--- src/rtl/sumlink_rx_pkg.sv ---
// Shared constants and word classification for the partial-sum link receiver.
package sumlink_rx_pkg;

  localparam logic [15:0] CH_COMMA = 16'h00BC;

  localparam logic [1:0] ST_LOST   = 2'b00;
  localparam logic [1:0] ST_HUNT   = 2'b01;
  localparam logic [1:0] ST_LOCKED = 2'b10;

  typedef enum logic [1:0] {
    WC_COMMA = 2'd0,
    WC_DATA  = 2'd1,
    WC_ERR   = 2'd2
  } word_class_e;

  // Any K-character other than K28.5 is treated as a coding error.
  function automatic word_class_e classify(input logic [15:0] d, input logic k, input logic e);
    if (e) return WC_ERR;
    if (k) return (d == CH_COMMA) ? WC_COMMA : WC_ERR;
    return WC_DATA;
  endfunction

endpackage

--- src/rtl/sumlink_dly.sv ---
// Variable-tap delay line for {valid, data} with output blanking after a tap change.
module sumlink_dly
  import sumlink_rx_pkg::*;
#(
  parameter int DMAX = 16,
  parameter int DW   = $clog2(DMAX)
) (
  input  logic          clk,
  input  logic          rst_n,
  input  logic [DW-1:0] delay,
  input  logic          in_valid,
  input  logic [15:0]   in_data,
  output logic          out_valid,
  output logic [15:0]   out_data
);

  localparam int            BW        = $clog2(DMAX + 2);
  localparam logic [BW-1:0] BLANK_LEN = BW'(DMAX + 1);
  localparam logic [DW-1:0] ONE       = DW'(1);

  logic [16:0]   line_q [DMAX-1];
  logic [16:0]   line_d [DMAX-1];
  logic [DW-1:0] delay_q;
  logic [BW-1:0] blank_q, blank_d;
  logic          out_valid_q, out_valid_d;
  logic [15:0]   out_data_q, out_data_d;
  logic [16:0]   tap;
  logic [DW-1:0] tap_idx;
  logic          changed;

  always_comb begin
    line_d[0] = {in_valid, in_data};
    for (int i = 1; i < DMAX - 1; i++) line_d[i] = line_q[i-1];
  end

  // Tap 0 bypasses the line so the output register alone sets the minimum latency.
  always_comb begin
    tap_idx = delay - ONE;
    tap     = (delay == '0) ? {in_valid, in_data} : line_q[tap_idx];
    changed = (delay != delay_q);
    if (changed)              blank_d = BLANK_LEN;
    else if (blank_q != '0)   blank_d = blank_q - BW'(1);
    else                      blank_d = blank_q;
    out_valid_d = tap[16] && !changed && (blank_q == '0);
    out_data_d  = out_valid_d ? tap[15:0] : 16'h0000;
  end

  always_ff @(posedge clk or negedge rst_n) begin
    if (!rst_n) begin
      for (int i = 0; i < DMAX - 1; i++) line_q[i] <= '0;
      delay_q     <= '0;
      blank_q     <= '0;
      out_valid_q <= 1'b0;
      out_data_q  <= 16'h0000;
    end else begin
      for (int i = 0; i < DMAX - 1; i++) line_q[i] <= line_d[i];
      delay_q     <= delay;
      blank_q     <= blank_d;
      out_valid_q <= out_valid_d;
      out_data_q  <= out_data_d;
    end
  end

  assign out_valid = out_valid_q;
  assign out_data  = out_data_q;

endmodule

--- src/rtl/sumlink_rx.sv ---
// Partial-sum link receiver: word classification, lock FSM, error counter, alignment delay.
module sumlink_rx
  import sumlink_rx_pkg::*;
#(
  parameter int DMAX  = 16,
  parameter int NLOCK = 4,
  parameter int TMO   = 1024,
  parameter int DW    = $clog2(DMAX)
) (
  input  logic          clk,
  input  logic          rst_n,
  input  logic [15:0]   rxdata,
  input  logic          rxisk,
  input  logic          rxerr,
  input  logic [DW-1:0] delay,
  input  logic          errclr,
  output logic [15:0]   sumout,
  output logic          sumvalid,
  output logic          locked,
  output logic [1:0]    state,
  output logic [15:0]   errcnt
);

  localparam int            CW       = $clog2(NLOCK + 1);
  localparam int            TW       = $clog2(TMO);
  localparam logic [CW-1:0] NLOCK_C  = CW'(NLOCK);
  localparam logic [TW-1:0] TMO_LAST = TW'(TMO - 1);

  logic [15:0]   rxdata_q;
  logic          rxisk_q, rxerr_q;
  logic [1:0]    state_q, state_d;
  logic [CW-1:0] comma_q, comma_d, comma_inc;
  logic [TW-1:0] tmo_q, tmo_d;
  logic [15:0]   errcnt_q, errcnt_d;
  word_class_e   wc;
  logic          is_err, word_valid;

  always_comb begin
    wc         = classify(rxdata_q, rxisk_q, rxerr_q);
    is_err     = (wc == WC_ERR);
    word_valid = (wc == WC_DATA) && (state_q == ST_LOCKED);
    comma_inc  = comma_q + CW'(1);
  end

  always_comb begin
    state_d = state_q;
    comma_d = comma_q;
    tmo_d   = tmo_q;
    case (state_q)
      ST_LOST: begin
        if (wc == WC_COMMA) begin
          state_d = ST_HUNT;
          comma_d = CW'(1);
          tmo_d   = '0;
        end
      end
      ST_HUNT, ST_LOCKED: begin
        if (wc == WC_COMMA) begin
          tmo_d = '0;
          if (state_q == ST_HUNT) begin
            comma_d = comma_inc;
            if (comma_inc == NLOCK_C) state_d = ST_LOCKED;
          end
        end else if (is_err || (tmo_q == TMO_LAST)) begin
          state_d = ST_LOST;
          comma_d = '0;
          tmo_d   = '0;
        end else begin
          tmo_d = tmo_q + TW'(1);
        end
      end
      default: begin
        state_d = ST_LOST;
        comma_d = '0;
        tmo_d   = '0;
      end
    endcase
  end

  // A same-cycle error survives errclr so no bad word goes uncounted.
  always_comb begin
    errcnt_d = errcnt_q;
    if (errclr)                              errcnt_d = is_err ? 16'd1 : 16'd0;
    else if (is_err && errcnt_q != 16'hFFFF) errcnt_d = errcnt_q + 16'd1;
  end

  always_ff @(posedge clk or negedge rst_n) begin
    if (!rst_n) begin
      rxdata_q <= 16'h0000;
      rxisk_q  <= 1'b0;
      rxerr_q  <= 1'b0;
      state_q  <= ST_LOST;
      comma_q  <= '0;
      tmo_q    <= '0;
      errcnt_q <= 16'h0000;
    end else begin
      rxdata_q <= rxdata;
      rxisk_q  <= rxisk;
      rxerr_q  <= rxerr;
      state_q  <= state_d;
      comma_q  <= comma_d;
      tmo_q    <= tmo_d;
      errcnt_q <= errcnt_d;
    end
  end

  sumlink_dly #(.DMAX(DMAX), .DW(DW)) u_dly (
    .clk      (clk),
    .rst_n    (rst_n),
    .delay    (delay),
    .in_valid (word_valid),
    .in_data  (rxdata_q),
    .out_valid(sumvalid),
    .out_data (sumout)
  );

  assign locked = (state_q == ST_LOCKED);
  assign state  = state_q;
  assign errcnt = errcnt_q;

endmodule

--- config.mk ---
export PLATFORM = ihp-sg13g2
export DESIGN_NAME = sumlink_rx
export DESIGN_NICKNAME = d
export VERILOG_FILES = /design/src/rtl/sumlink_rx_pkg.sv /design/src/rtl/sumlink_dly.sv /design/src/rtl/sumlink_rx.sv
export SDC_FILE = /design/constraint.sdc
export NUM_CORES = 1
export LEC_CHECK = 0
export BUFFER_PORTS_ARGS = -buffer_cell sg13g2_buf_4
export CORE_ASPECT_RATIO = 1.5
export CORE_UTILIZATION = 30
export DETAILED_ROUTE_END_ITERATION = 12
export PLACE_DENSITY_LB_ADDON = 0.08
export SYNTH_ARGS = -nofsm -noshare
export SYNTH_HDL_FRONTEND = slang
export SYNTH_SLANG_ARGS = --single-unit
--- constraint.sdc ---
create_clock -name clk -period 2 [get_ports clk]
set_clock_uncertainty 0.15 [all_clocks]
set_input_delay 0.3 -clock clk [delete_from_list [all_inputs] [get_ports clk]]
set_output_delay 0.3 -clock clk [all_outputs]
set_load 0.005 [all_outputs]
# After elaboration in Yosys (flattened, before gate mapping)
# Index checks and enable logic that the tools add are counted.
# word_totals
reg_bits	330
in_bits	25
output_inout_bits	36
elab_cells	95
# classes
addsub	5
n_lt_le_gt_ge	1
eq_ne	13
mux	33
bitwise	1
reduce_logical	16
# ops
operator	count
$bmux 17 s4	1
$mux 17	3
$mux 16	3
$mux 10	3
$mux 2	10
$pmux 10 s2	1
$add 16x1->16 const B	1
$eq 16x8->1 const B	1
$ne 16x16->1 const B	1
$mux 3	4
$add 10x1->10 const B	1
$eq 10x10->1 const B	1
$mux 5	2
$ne 3x3->1 const B	3
$pmux 3 s2	1
$ge 5x5->1 const B	1
$logic_not 5->1	1
$not 4->5	1
$reduce_bool 5->1	1
$sub 5x1->5 const B	1
$eq 2x1->1 const B	2
$eq 2x2->1 const B	2
$logic_and 1x1->1	4
$logic_not 2->1	2
14 further kinds	18

# Depth between registers and ports, before layout
# Gate-level depths: netlist of the first run.
# logic_depth
ltp_word	11
mapped_depth	10
mapped_depth_nobuf	6

# Hierarchy
# From an unflattened synthesis of the first run, not the netlist that was laid out.
# hier_totals
hier_cells	901
hier_area_um2	23025.7
# modules_own_cells
mod	instances	cells_per_inst	area_each_um2	seq_area_each_um2
sumlink_dly	1	655	18774.6	13765.9
sumlink_rx	1	246	4251.1	2400.5

# Worst setup path after synthesis of the first run
# No wires, ideal clock.
# synth_timing
path_kind	input -> register
start	in delay[0]
end	reg u_dly.out_data_q[1], in the netlist u_dly.out_data[1]
setup_ns	0.121
arrival_time_ns	1.256
required_time_ns	1.729
slack_ns	0.472
stages	9
n_path_buf	3
path_cell_list	buf_4 inv_1 mux4_1 o21ai_1 a21oi_1 o21ai_1 buf_4 buf_4 nor2_1
# synth_between
elab_chain_len	9
word_cells_on_any_way	12
classes_between	1 x add/sub; 1 x eq/ne; 5 x mux; 1 x bitwise; 4 x reduce/logical
# synth_lines
item	line	source
start, declared	sumlink_rx.sv:15	input logic [DW-1:0] delay,
$sub 4x1->4	sumlink_dly.sv:38	tap_idx = delay - ONE;
$not 4->5 (implied by the code)	sumlink_dly.sv:39	tap = (delay == '0) ? {in_valid, in_data} : line_q[tap_idx];
$bmux 17 s4	sumlink_dly.sv:39	
$mux 17 (implied by the code) (2 in a row)	sumlink_dly.sv:39	
$mux 17	sumlink_dly.sv:39	
$logic_and 1x1->1 (2 in a row)	sumlink_dly.sv:44	out_valid_d = tap[16] && !changed && (blank_q == '0);
$mux 16 *	sumlink_dly.sv:45	out_data_d = out_valid_d ? tap[15:0] : 16'h0000;
net u_dly.out_data_d[1]	sumlink_dly.sv:26	logic [15:0] out_data_q, out_data_d;
end signal, assigned	sumlink_dly.sv:60	out_data_q <= out_data_d;
end, declared	sumlink_dly.sv:26	
# Mark *: on every way through the listed nets, which the timed path passes. The rest lies on a longest branch. The select of a mux whose other input is x is not followed.
# A chain may end at the register's enable or synchronous reset.

# Final worst setup path of the first run
# layout_timing
start	in delay[3]
end	reg u_dly.out_data_q[2], in the netlist u_dly.out_data[2]
# Same word-level chain as after synthesis.

==> impl_metrics.toml, run 1 <==
[sta]
finalHoldViolations = 0
tightest_slew_ps = 382.0
drv_slew = 0
fin_crit_ps = 1786
layout_setup_ws_ps = 214.3
rsz0062_at_grt = "false"
drv_fanout = 0
max-slew-margin-rel = 0.8477
fmax_ghz = 0.5600
period_share = 0.8929
tns_ps = 0
setup_viol = 0

[worst_setup_path]
max_stage_delay_ps = 360
endpoint_kind = "flop"
crit_required_ps = 1980
crit_chain = "dlygate4sd3_1, buf_4, inv_1, nor3_1, nand2_1, a21oi_1, o21ai_1, buf_4, buf_4, a221oi_1"
crit_slowest_cell = "dlygate4sd3_1"
cpMostUsedCell = "buf_4"
path_max_fanout = 8
critical-path-top-delay-family = "buffers and inverters"
arrival_ps = 1770
cp-start-kind = "input pin"
path_class = "in2reg"
critical_path_buf_inv_count = 5

[logic_synthesis]
synth_top_cell_area_share = 0.7199
yosysTopAreaCell = "dfrbpq_1"
synthCells = 854
ys_warn_count = 1
synth_comb_area_leader = "simple AND/OR/NAND/NOR gates"
synth-seq-cells = 330
synthMuxAreaShare = 0.08145
yosysSeqAreaShare = 0.7199
synth_fp_nets = 879
synth_flop_cell = "dfrbpq_1"
synth_compound_area_frac = 0.07266
synthXorXnorAreaFrac = 0.01422
avgSynthCellArea_um2 = 26.30
synth_area_leaders = "dfrbpq_1 (72%), mux4_1 (6.4%), a21oi_1 (2.2%)"
synth-simple-area-share = 0.08492
synth_cell_types = 35
synth_area_um2 = 22460

[grt]
grt_max_degree = 9
grt_antenna_before_repair = 2
gr-total-overflow = 0
grt_pass1_wl_um = 61190
grt_pass1_vias = 8314
gr-usage-all-layers = 0.05617

[finish]
n_antenna_cell = 0
syn_to_final_growth_pct = 19.92
drive_gt1_frac = 0.1409
final_cell_mix = "dfrbpq_1 (330), buf_1 (111), buf_4 (66), buf_16 (58), a21oi_1 (54)"
mostFrequentLayoutCell = "dfrbpq_1"
nets = 1099
fill_cells = 4488

[power]
p_sw_uw = 2390
power.density_nw_per_um2 = 590.5
power_frac_comb = 0.036
peakVddDrop_mv = 5.990
p_sw_frac = 0.1503
power_frac_seq = 0.573
finalPower_uw = 15900
intPower_uw = 13510
clkPwrFrac = 0.391
leakagePower_uw = 3.146

[die]
ios = 61
initial_core_util = 0.3031
core_um2 = 74090
die_h_um = 370.1
die_area_um2 = 95630
core.rowCount = 88
tap_cells = 0
fp.dieW_um = 258.4

[clock_network]
cts_tree = "built"
cts_buffers = 51
ctsHoldBuffers = 20
ctsResizeCount = 0
cts.sinks = 330
insertion_delay_ps = 280
cts_max_level = 3
cts_max_path_buffers = 3
cts-root-buf = "buf_16"
clkSlewWorstSetupHoldPaths_ps = 20
cts_setup_buffers = 0

[place]
post-place-ws_ps = 192.3
numPortBuffers = 60
dp_hpwl_um = 29730
place.gp.congestion = 0.4888

[route]
vias = 7329
postRouteAntennaNets = 0
drt-pass1-iter-count = 4
drc = 0
via_per_inst = 6.792
wl_per_cell_um = 37.04
routed_wl_um = 39970
drtIter0Drc = 234

[run_status]
status = "finished clean"

[hold_path]
hp-class = "reg2reg"

[job]
maxCapViolCount = 0
## sequential cells by signal (all words and copies together), names as in the netlist, 3 cells and up
name and count:
comma_q 3, errcnt 16, rxdata_q 16, tmo_q 10, u_dly.blank_q 5, u_dly.delay_q 4, u_dly.line_d 238, u_dly.line_q 17
u_dly.out_data 16
## per-stage QoR
| step | util | hold slack (ps) | cells | cell area [µm²] |
|---|---|---|---|---|
| 2_1_floorplan | - | 40.99 | 854 | 22460 |
| 3_3_place_gp | 0.3236 | 42.50 | 1001 | 23970 |
| 3_5_place_dp | 0.3236 | 43.71 | 1001 | 23970 |
| 4_1_cts | 0.3635 | 42.91 | 1079 | 26930 |
| 5_1_grt | 0.3635 | 28.53 | 1079 | 26930 |
| 6_report | 0.3635 | 47.62 | 1079 | 26930 |
## path summary, 6_finish.rpt
path / endpoint / slack (ps) / depth (start not counted) / start
setup / recovery: u_dly.out_data[2]$_DFF_PN0_ / 210 / 10 / delay[3]
hold / removal: u_dly.line_d[76]$_DFF_PN0_ / 50 / 0 / u_dly.line_d[93]$_DFF_PN0_
min in group asynchronous: u_dly.line_d[76]$_DFF_PN0_ / 270 / 2 / rst_n
hold reg to reg: u_dly.line_d[76]$_DFF_PN0_ / 50 / 0 / u_dly.line_d[93]$_DFF_PN0_
setup reg to reg: tmo_q[7]$_DFFE_PN0P_ / 330 / 7 / rxdata_q[2]$_DFF_PN0_
max in group asynchronous: u_dly.line_d[197]$_DFF_PN0_ / 980 / 4 / rst_n
## final cells by class
type                            instances  area [µm²]  share of cell area
Sequential cell                       330       16170              0.6003
Inverter                               24       130.6            0.004851
Clock buffer                           58        2631             0.09769
Multi-Input combinational cell        450        5688              0.2112
Timing Repair Buffer                  217        2315             0.08597
## metal layers
metal,vias up,GRT usage,share of wire,wire (µm)
Metal3,33,0.08997,0.44,17440
Metal2,3473,0.1386,0.56,22290
Metal4,0,0,0.0059,235
Metal1,3823,-,-,-
Metal5,-,0,0,0
## cells by family (layout without fill, tap and decap cells)
group,Yosys count,after routing
xor+xnor,22,22
flops,330,330
buf+inv,74,299
mux,59,59
compound gates,158,158
simple gates,211,211
## synthesized netlist by cell type (8+ instances only)
cell type    n
xor2_1      18
buf_1       25
nor3_1      13
buf_4        9
o21ai_1     41
nand2_1     39
and2_1      13
nor2_1      42
a21oi_1     54
nand4_1      8
a221oi_1    17
buf_2       15
a21o_1       9
mux2_1      21
mux4_1      38
nand3_1     20
nand2b_1    12
nor2b_1     30
a22oi_1     35
dfrbpq_1   330
inv_1       24
## power groups by stage
stage                     combinational, µW  sequential [µW]  clock [µW]
after floorplan                         312             9140           0
after global placement                  568             9180           0
after detailed placement                566             9180           0
after CTS                               593             9120        6310
after global routing                    640             9140        6530
final                                   579             9110        6210
Power figures use the tool's default switching activity.
==> run 2: changes to the inputs <==
--- a/config.mk
+++ b/config.mk
@@ -5,10 +5,11 @@
 export SDC_FILE = /design/constraint.sdc
 export NUM_CORES = 1
 export LEC_CHECK = 0
-export BUFFER_PORTS_ARGS = -buffer_cell sg13g2_buf_4
+export ABC_AREA = 1
 export CORE_ASPECT_RATIO = 1.5
 export CORE_UTILIZATION = 30
 export DETAILED_ROUTE_END_ITERATION = 12
+export DONT_BUFFER_PORTS = 1
 export PLACE_DENSITY_LB_ADDON = 0.08
 export SYNTH_ARGS = -nofsm -noshare
 export SYNTH_HDL_FRONTEND = slang
==> run 2 against run 1 <==
Effect of this change:
- maximum frequency down 0.75%
- first-iteration DRC count up 23%
- non-clock buffer count down 103
- die area down 2.2%
- sequential power up 2%
- routed wire length up 8.7%
- clock-buffer cell count unchanged
- core utilization down 1.4 points
- area after synthesis down 2.5%
- critical path type is now reg2reg
- critical endpoint is now errcnt[1]$_DFFE_PN0P_
- largest power group unchanged
- highest routed layer unchanged
==> impl_metrics.toml, run 2 <==
[run_status]
status = "finished clean"

[grt]
grt_pass1_wl_um = 65100
grt_pass1_vias = 8261
grt_max_degree = 331
gr-usage-all-layers = 0.06216
gr-total-overflow = 0
grt_antenna_before_repair = 0

[logic_synthesis]
synth_flop_cell = "dfrbpq_1"
avgSynthCellArea_um2 = 22.58
ys_warn_count = 1
synthCells = 970
synth_common_cells = "dfrbpq_1 (330), a22oi_1 (90), nand2_1 (77)"
synth_cell_types = 30
synth_top_cell_area_share = 0.7382
synth_fp_nets = 995
synth-seq-cells = 330
post-synth-top-count-cell = "dfrbpq_1"
synth_area_um2 = 21900
yosysTopAreaCell = "dfrbpq_1"
synth_area_leaders = "dfrbpq_1 (74%), a22oi_1 (4.5%), o21ai_1 (3.1%)"
yosysSeqAreaShare = 0.7382

[finish]
stdcell_area_um2 = 25340
drive_gt1_frac = 0.1071
instances_no_fill = 1092
largest_register_ffs = 238
mostFrequentLayoutCell = "dfrbpq_1"
final_cell_mix = "dfrbpq_1 (330), a22oi_1 (90), nand2_1 (77), o21ai_1 (75), buf_1 (62)"
syn_to_final_growth_pct = 15.67
nets = 1112
n_antenna_cell = 0

[clock_network]
clkSlewWorstSetupHoldPaths_ps = 30
cts_tree = "built"
cts.sinks = 330
cts_setup_buffers = 0
cts_buffers = 51
cts-root-buf = "buf_16"
cts_max_path_buffers = 3
insertion_delay_ps = 280
cts_max_level = 3

[die]
die_area_um2 = 93540
die_h_um = 365.9
core_um2 = 72450
tap_cells = 0
fp.dieW_um = 255.6
core.rowCount = 87
initial_core_util = 0.3023
ios = 61

[place]
place_inst = 1009
numPortBuffers = 0
dp_hpwl_um = 28570
placement.cell_area_um2 = 22320
post-place-ws_ps = 18.55
place.gp.congestion = 0.4845

[sta]
tightest_slew_ps = 745.0
fmax_ghz = 0.5558
drv_slew = 0
period_share = 0.8996
setup_viol = 0
drv_fanout = 0
max-slew-margin-rel = 0.7029
tns_ps = 0
rsz0062_at_grt = "false"
finalHoldViolations = 0
fin_crit_ps = 1799
layout_setup_ws_ps = 200.8

[route]
wl_per_cell_um = 39.80
drt-pass1-iter-count = 4
vias = 7498
drc = 0
postRouteAntennaNets = 0
routed_wl_um = 43460
drtIter0Drc = 287
via_per_inst = 6.866

[power]
peakVddDrop_mv = 5.759
finalPower_uw = 16230
power.density_nw_per_um2 = 640.7
leakagePower_uw = 3.118

[job]
maxCapViolCount = 0

[worst_setup_path]
arrival_ps = 1810
critPathLaunch = "errcnt[2]$_DFFE_PN0P_"
endpoint_kind = "flop"
r2r-end = "errcnt[1]$_DFFE_PN0P_"
worst-r2r-setup-slack_ps = 200
crit_required_ps = 2010
cp-start-kind = "flop"
reg2reg_from = "errcnt[2]$_DFFE_PN0P_"
r2r_cells = 12
path_class = "reg2reg"
path_max_fanout = 8

[hold_path]
hp-class = "in2async"
-- run 2: cell count changes after synthesis, moves of 20 or more --
cell     delta
mux2_1     -20
buf_1      +20
a22oi_1    +55
inv_1      +28
nand2_1    +38
o21ai_1    +34
nand2_2    +24
mux4_1     -38
nand3_1    +31
-- run 2: final cells by class --
type	instances	area [µm²]
flip-flops and latches	330	16170
clock buffers	58	2631
inverters	53	290.3
fillers	4490	47120
multi-input cells	537	5060
repair buffers	114	1188
-- run 2: critical path: stages (launching register included) --
cell	delay, ps
dfrbpq_1	220
inv_1	70
nor3_2	160
nand4_1	200
nor3_2	130
nand4_1	150
nor3_2	100
nand3_1	100
nand2_2	100
nand2_2	70
buf_2	140
nand2_1	50
nand2_1	40
-- run 2: worst max-delay path by stage --
stage	to	depth (start not counted)
after floorplan	u_dly.out_data[6]$_DFF_PN0_	13
after global routing	errcnt[1]$_DFFE_PN0P_	12
after detailed placement	u_dly.out_data[12]$_DFF_PN0_	10
final	errcnt[1]$_DFFE_PN0P_	12
after CTS	errcnt[13]$_DFFE_PN0P_	12
after global placement	u_dly.out_data[11]$_DFF_PN0_	10
-- run 2: what timing repair did --
item	4_1_cts	5_1_grt
endpoints found under the hold margin	38	0
resized for setup	0	0
hold buffers	23	0
-- run 2: routing by layer --
layer,vias up,global-route usage,wire (µm)
Metal5,-,0,0
Metal3,16,0.09670,19050
Metal2,3588,0.1579,24350
Metal1,3894,-,-
Metal4,0,0,66
-- run 2: where the power goes --
| part | switching, µW | internal (µW) |
|---|---|---|
| Sequential | 128 | 9160 |
| Combinational | 421 | 278 |
| Clock | 2030 | 4210 |
-- run 2: logic make-up (layout without fill, tap and decap cells) --
group	after synthesis	in the layout	share of synthesized area
buffers and inverters	103	225	0.03090
muxes	1	1	0.0008285
xor gates and xnor gates	9	9	0.005965
AOI/OAI and AO/OA	224	224	0.1043
and+or+nand+nor	303	303	0.1198
DFF	330	330	0.7382
-- run 2: per-stage QoR --
stage | hold WS (ps) | utilization
2_1_floorplan | 40.99 | -
3_3_place_gp | 42.83 | 0.3080
3_5_place_dp | 45.23 | 0.3080
4_1_cts | 9.171 | 0.3495
5_1_grt | 25.43 | 0.3497
6_report | 14.17 | 0.3497
==> run 3: changes to the inputs <==
--- a/config.mk
+++ b/config.mk
@@ -13,4 +13,5 @@
 export PLACE_DENSITY_LB_ADDON = 0.08
 export SYNTH_ARGS = -nofsm -noshare
 export SYNTH_HDL_FRONTEND = slang
+export SYNTH_HIERARCHICAL = 1
 export SYNTH_SLANG_ARGS = --single-unit
==> run 3 against run 2 <==
Effect of this change:
- the run now ends with negative hold slack unresolved
- power is 0.13% higher
- first-iteration DRC count is 28% higher
- clock-buffer cell count stayed put
- combinational power is 3.4% higher
- critical path depth stayed put
- register-to-register slack worse by 50 ps
- critical path type unchanged
==> impl_metrics.toml, run 3 <==
[worst_setup_path]
worst-r2r-setup-slack_ps = 150
r2r-end = "errcnt[10]$_DFFE_PN0P_"
path_depth = 12
critical_path_buf_inv_count = 2
crit_required_ps = 2010
endpoint_kind = "flop"
reg2reg_from = "errcnt[1]$_DFFE_PN0P_"
cp-start-kind = "flop"
endpoint = "errcnt[10]$_DFFE_PN0P_"
cpMostUsedCell = "nor3_2"
path_class = "reg2reg"
max_stage_delay_ps = 220
crit_slowest_cell = "dfrbpq_1"
path_max_fanout = 6
critical-path-top-delay-family = "simple AND/OR/NAND/NOR gates"
critPathLaunch = "errcnt[1]$_DFFE_PN0P_"
r2r_cells = 12
crit_chain = "nand2_2, nor3_2, nand4_1, buf_2, nor3_2, nand4_1, nor3_2, nand3_1, nand2_2, buf_1, nand3_1, nand2_1"
arrival_ps = 1860

[route]
drc = 0
routed_wl_um = 44040
vias = 8277
drt-pass1-iter-count = 4
drtIter0Drc = 368
wl_per_cell_um = 33.34
postRouteAntennaNets = 0
via_per_inst = 6.266

[sta]
tightest_slew_ps = 928.4
hold_slack_ps = -64.37
finalHoldViolations = 13
drv_fanout = 0
fmax_ghz = 0.5408
layout_setup_ws_ps = 151.0
fin_crit_ps = 1849
setup_viol = 0
drv_slew = 0
max-slew-margin-rel = 0.6297
tns_ps = 0
period_share = 0.9245

[die]
fp.dieW_um = 263.0
die_h_um = 376.9
core.rowCount = 90
initial_core_util = 0.3021
tap_cells = 0
die_area_um2 = 99120
core_um2 = 77400
ios = 61

[clock_network]
cts_max_path_buffers = 3
clkSlewWorstSetupHoldPaths_ps = 30
insertion_delay_ps = 280
cts_tree = "built"
cts_buffers = 51
cts-root-buf = "buf_16"
cts.sinks = 330
cts_max_level = 3

[logic_synthesis]
yosysSeqAreaShare = 0.6913
synth_flop_cell = "dfrbpq_1"
synthMuxAreaShare = 0.0007759
synth_area_um2 = 23380
synth-seq-cells = 330
synth-simple-area-share = 0.2339
post-synth-top-count-cell = "nand2_1"
synth_top_cell_area_share = 0.6913
ys_warn_count = 4
synth_common_cells = "nand2_1 (391), dfrbpq_1 (330), nand3_1 (95)"
synth_compound_area_frac = 0.03320
synth_area_leaders = "dfrbpq_1 (69%), nand2_1 (12%), nand3_1 (3.7%)"
yosysTopAreaCell = "dfrbpq_1"
synthXorXnorAreaFrac = 0.004966
synth_comb_area_leader = "simple AND/OR/NAND/NOR gates"
synth_cell_types = 30
avgSynthCellArea_um2 = 19.15
synthCells = 1221
synth_fp_nets = 1246

[grt]
grt.busiest_layer = "Metal2"
grt_pass1_vias = 8839
grt_max_degree = 331
grt_pass1_wl_um = 66410
grt_antenna_before_repair = 0
gr-usage-all-layers = 0.05916
grtUsagemetal4 = 0
metal3_usage = 0.09659
gr-total-overflow = 0
metal2_usage = 0.1442

[finish]
n_antenna_cell = 0
final_cell_mix = "nand2_1 (391), dfrbpq_1 (329), nand3_1 (95), nor2b_1 (71), inv_1 (66)"
stdcell_area_um2 = 26550
syn_to_final_growth_pct = 13.55
fill_cells = 4855
regArea_um2 = 16170
drive_gt1_frac = 0.08024
mostFrequentLayoutCell = "nand2_1"
largest_register_ffs = 238
nets = 1341
multiInputGateArea_um2 = 6390

[run_status]
status = "finished, violations left"
failed_checks = "negative hold slack"

[power]
finalPower_uw = 16250
leakagePower_uw = 3.349
peakVddDrop_mv = 24.62
power.density_nw_per_um2 = 612.2

[place]
numPortBuffers = 0
post-place-ws_ps = 72.88
place.gp.congestion = 0.4999
dp_hpwl_um = 27240
placement.cell_area_um2 = 23520

[job]
maxCapViolCount = 0

[hold_path]
hp-class = "in2reg"
hold_depth = 0
==> run 3: worst min-delay path by stage <==
stage / start / slack [ps] / end
2_1_floorplan: u_dly/line_d[110]$_DFF_PN0_ / 40 / u_dly/line_d[93]$_DFF_PN0_
3_3_place_gp: u_dly/line_d[196]$_DFF_PN0_ / 40 / u_dly/line_d[179]$_DFF_PN0_
3_5_place_dp: u_dly/line_d[203]$_DFF_PN0_ / 40 / u_dly/line_d[186]$_DFF_PN0_
4_1_cts: errclr / 20 / errcnt[0]$_DFFE_PN0P_
5_1_grt: delay[2] / 1 / u_dly/delay_q[2]$_DFF_PN0_
6_report: delay[2] / -60 / u_dly/delay_q[2]$_DFF_PN0_
==> run 3: cell families after synthesis <==
group                  Yosys count
XOR/XNOR                         8
multiplexers                     1
AO/OA/AOI/OAI                   83
flip-flops                     330
buffers and inverters          120
AND/OR/NAND/NOR                679
==> run 3: metrics by stage <==
step           hold WS, ps  instances    util
6_report            -64.37       1321  0.3430
4_1_cts              22.71       1317  0.3425
3_3_place_gp         42.64       1237  0.3038
2_1_floorplan        40.93       1221       -
5_1_grt              1.363       1321  0.3430
3_5_place_dp         43.31       1237  0.3038
==> run 3: worst register-to-register path, stage by stage, from the launching register on <==
cell      delay [ps]
dfrbpq_1         220
nand2_2           90
nor3_2           130
nand4_1          110
buf_2            110
nor3_2           100
nand4_1          170
nor3_2           150
nand3_1          110
nand2_2           70
buf_1            140
nand3_1          120
nand2_1           60
==> run 3: timing repair <==
item / CTS / global route
setup endpoints to repair: 0 / 25
gates resized for setup: 0 / 3
setup buffers: 0 / 2
hold buffers: 22 / 0
hold endpoints to repair: 37 / 0
==> run 3: power breakdown <==
part	internal, µW	switching, µW
clock	4210	2020
combinational	309	415
sequential	9170	123
total	13700	2560
==> run 3: layout make-up <==
type / count / share of cell area
sequential: 330 / 0.6089
multi-input combinational: 771 / 0.2407
clock buffer: 58 / 0.09908
timing repair buffer: 94 / 0.03711
inverter: 68 / 0.01421
==> run 3: layer usage <==
metal | vias up | wire (µm)
Metal1 | 4365 | -
Metal2 | 3836 | 23000
Metal3 | 76 | 20080
Metal4 | 0 | 952
Metal5 | - | 0
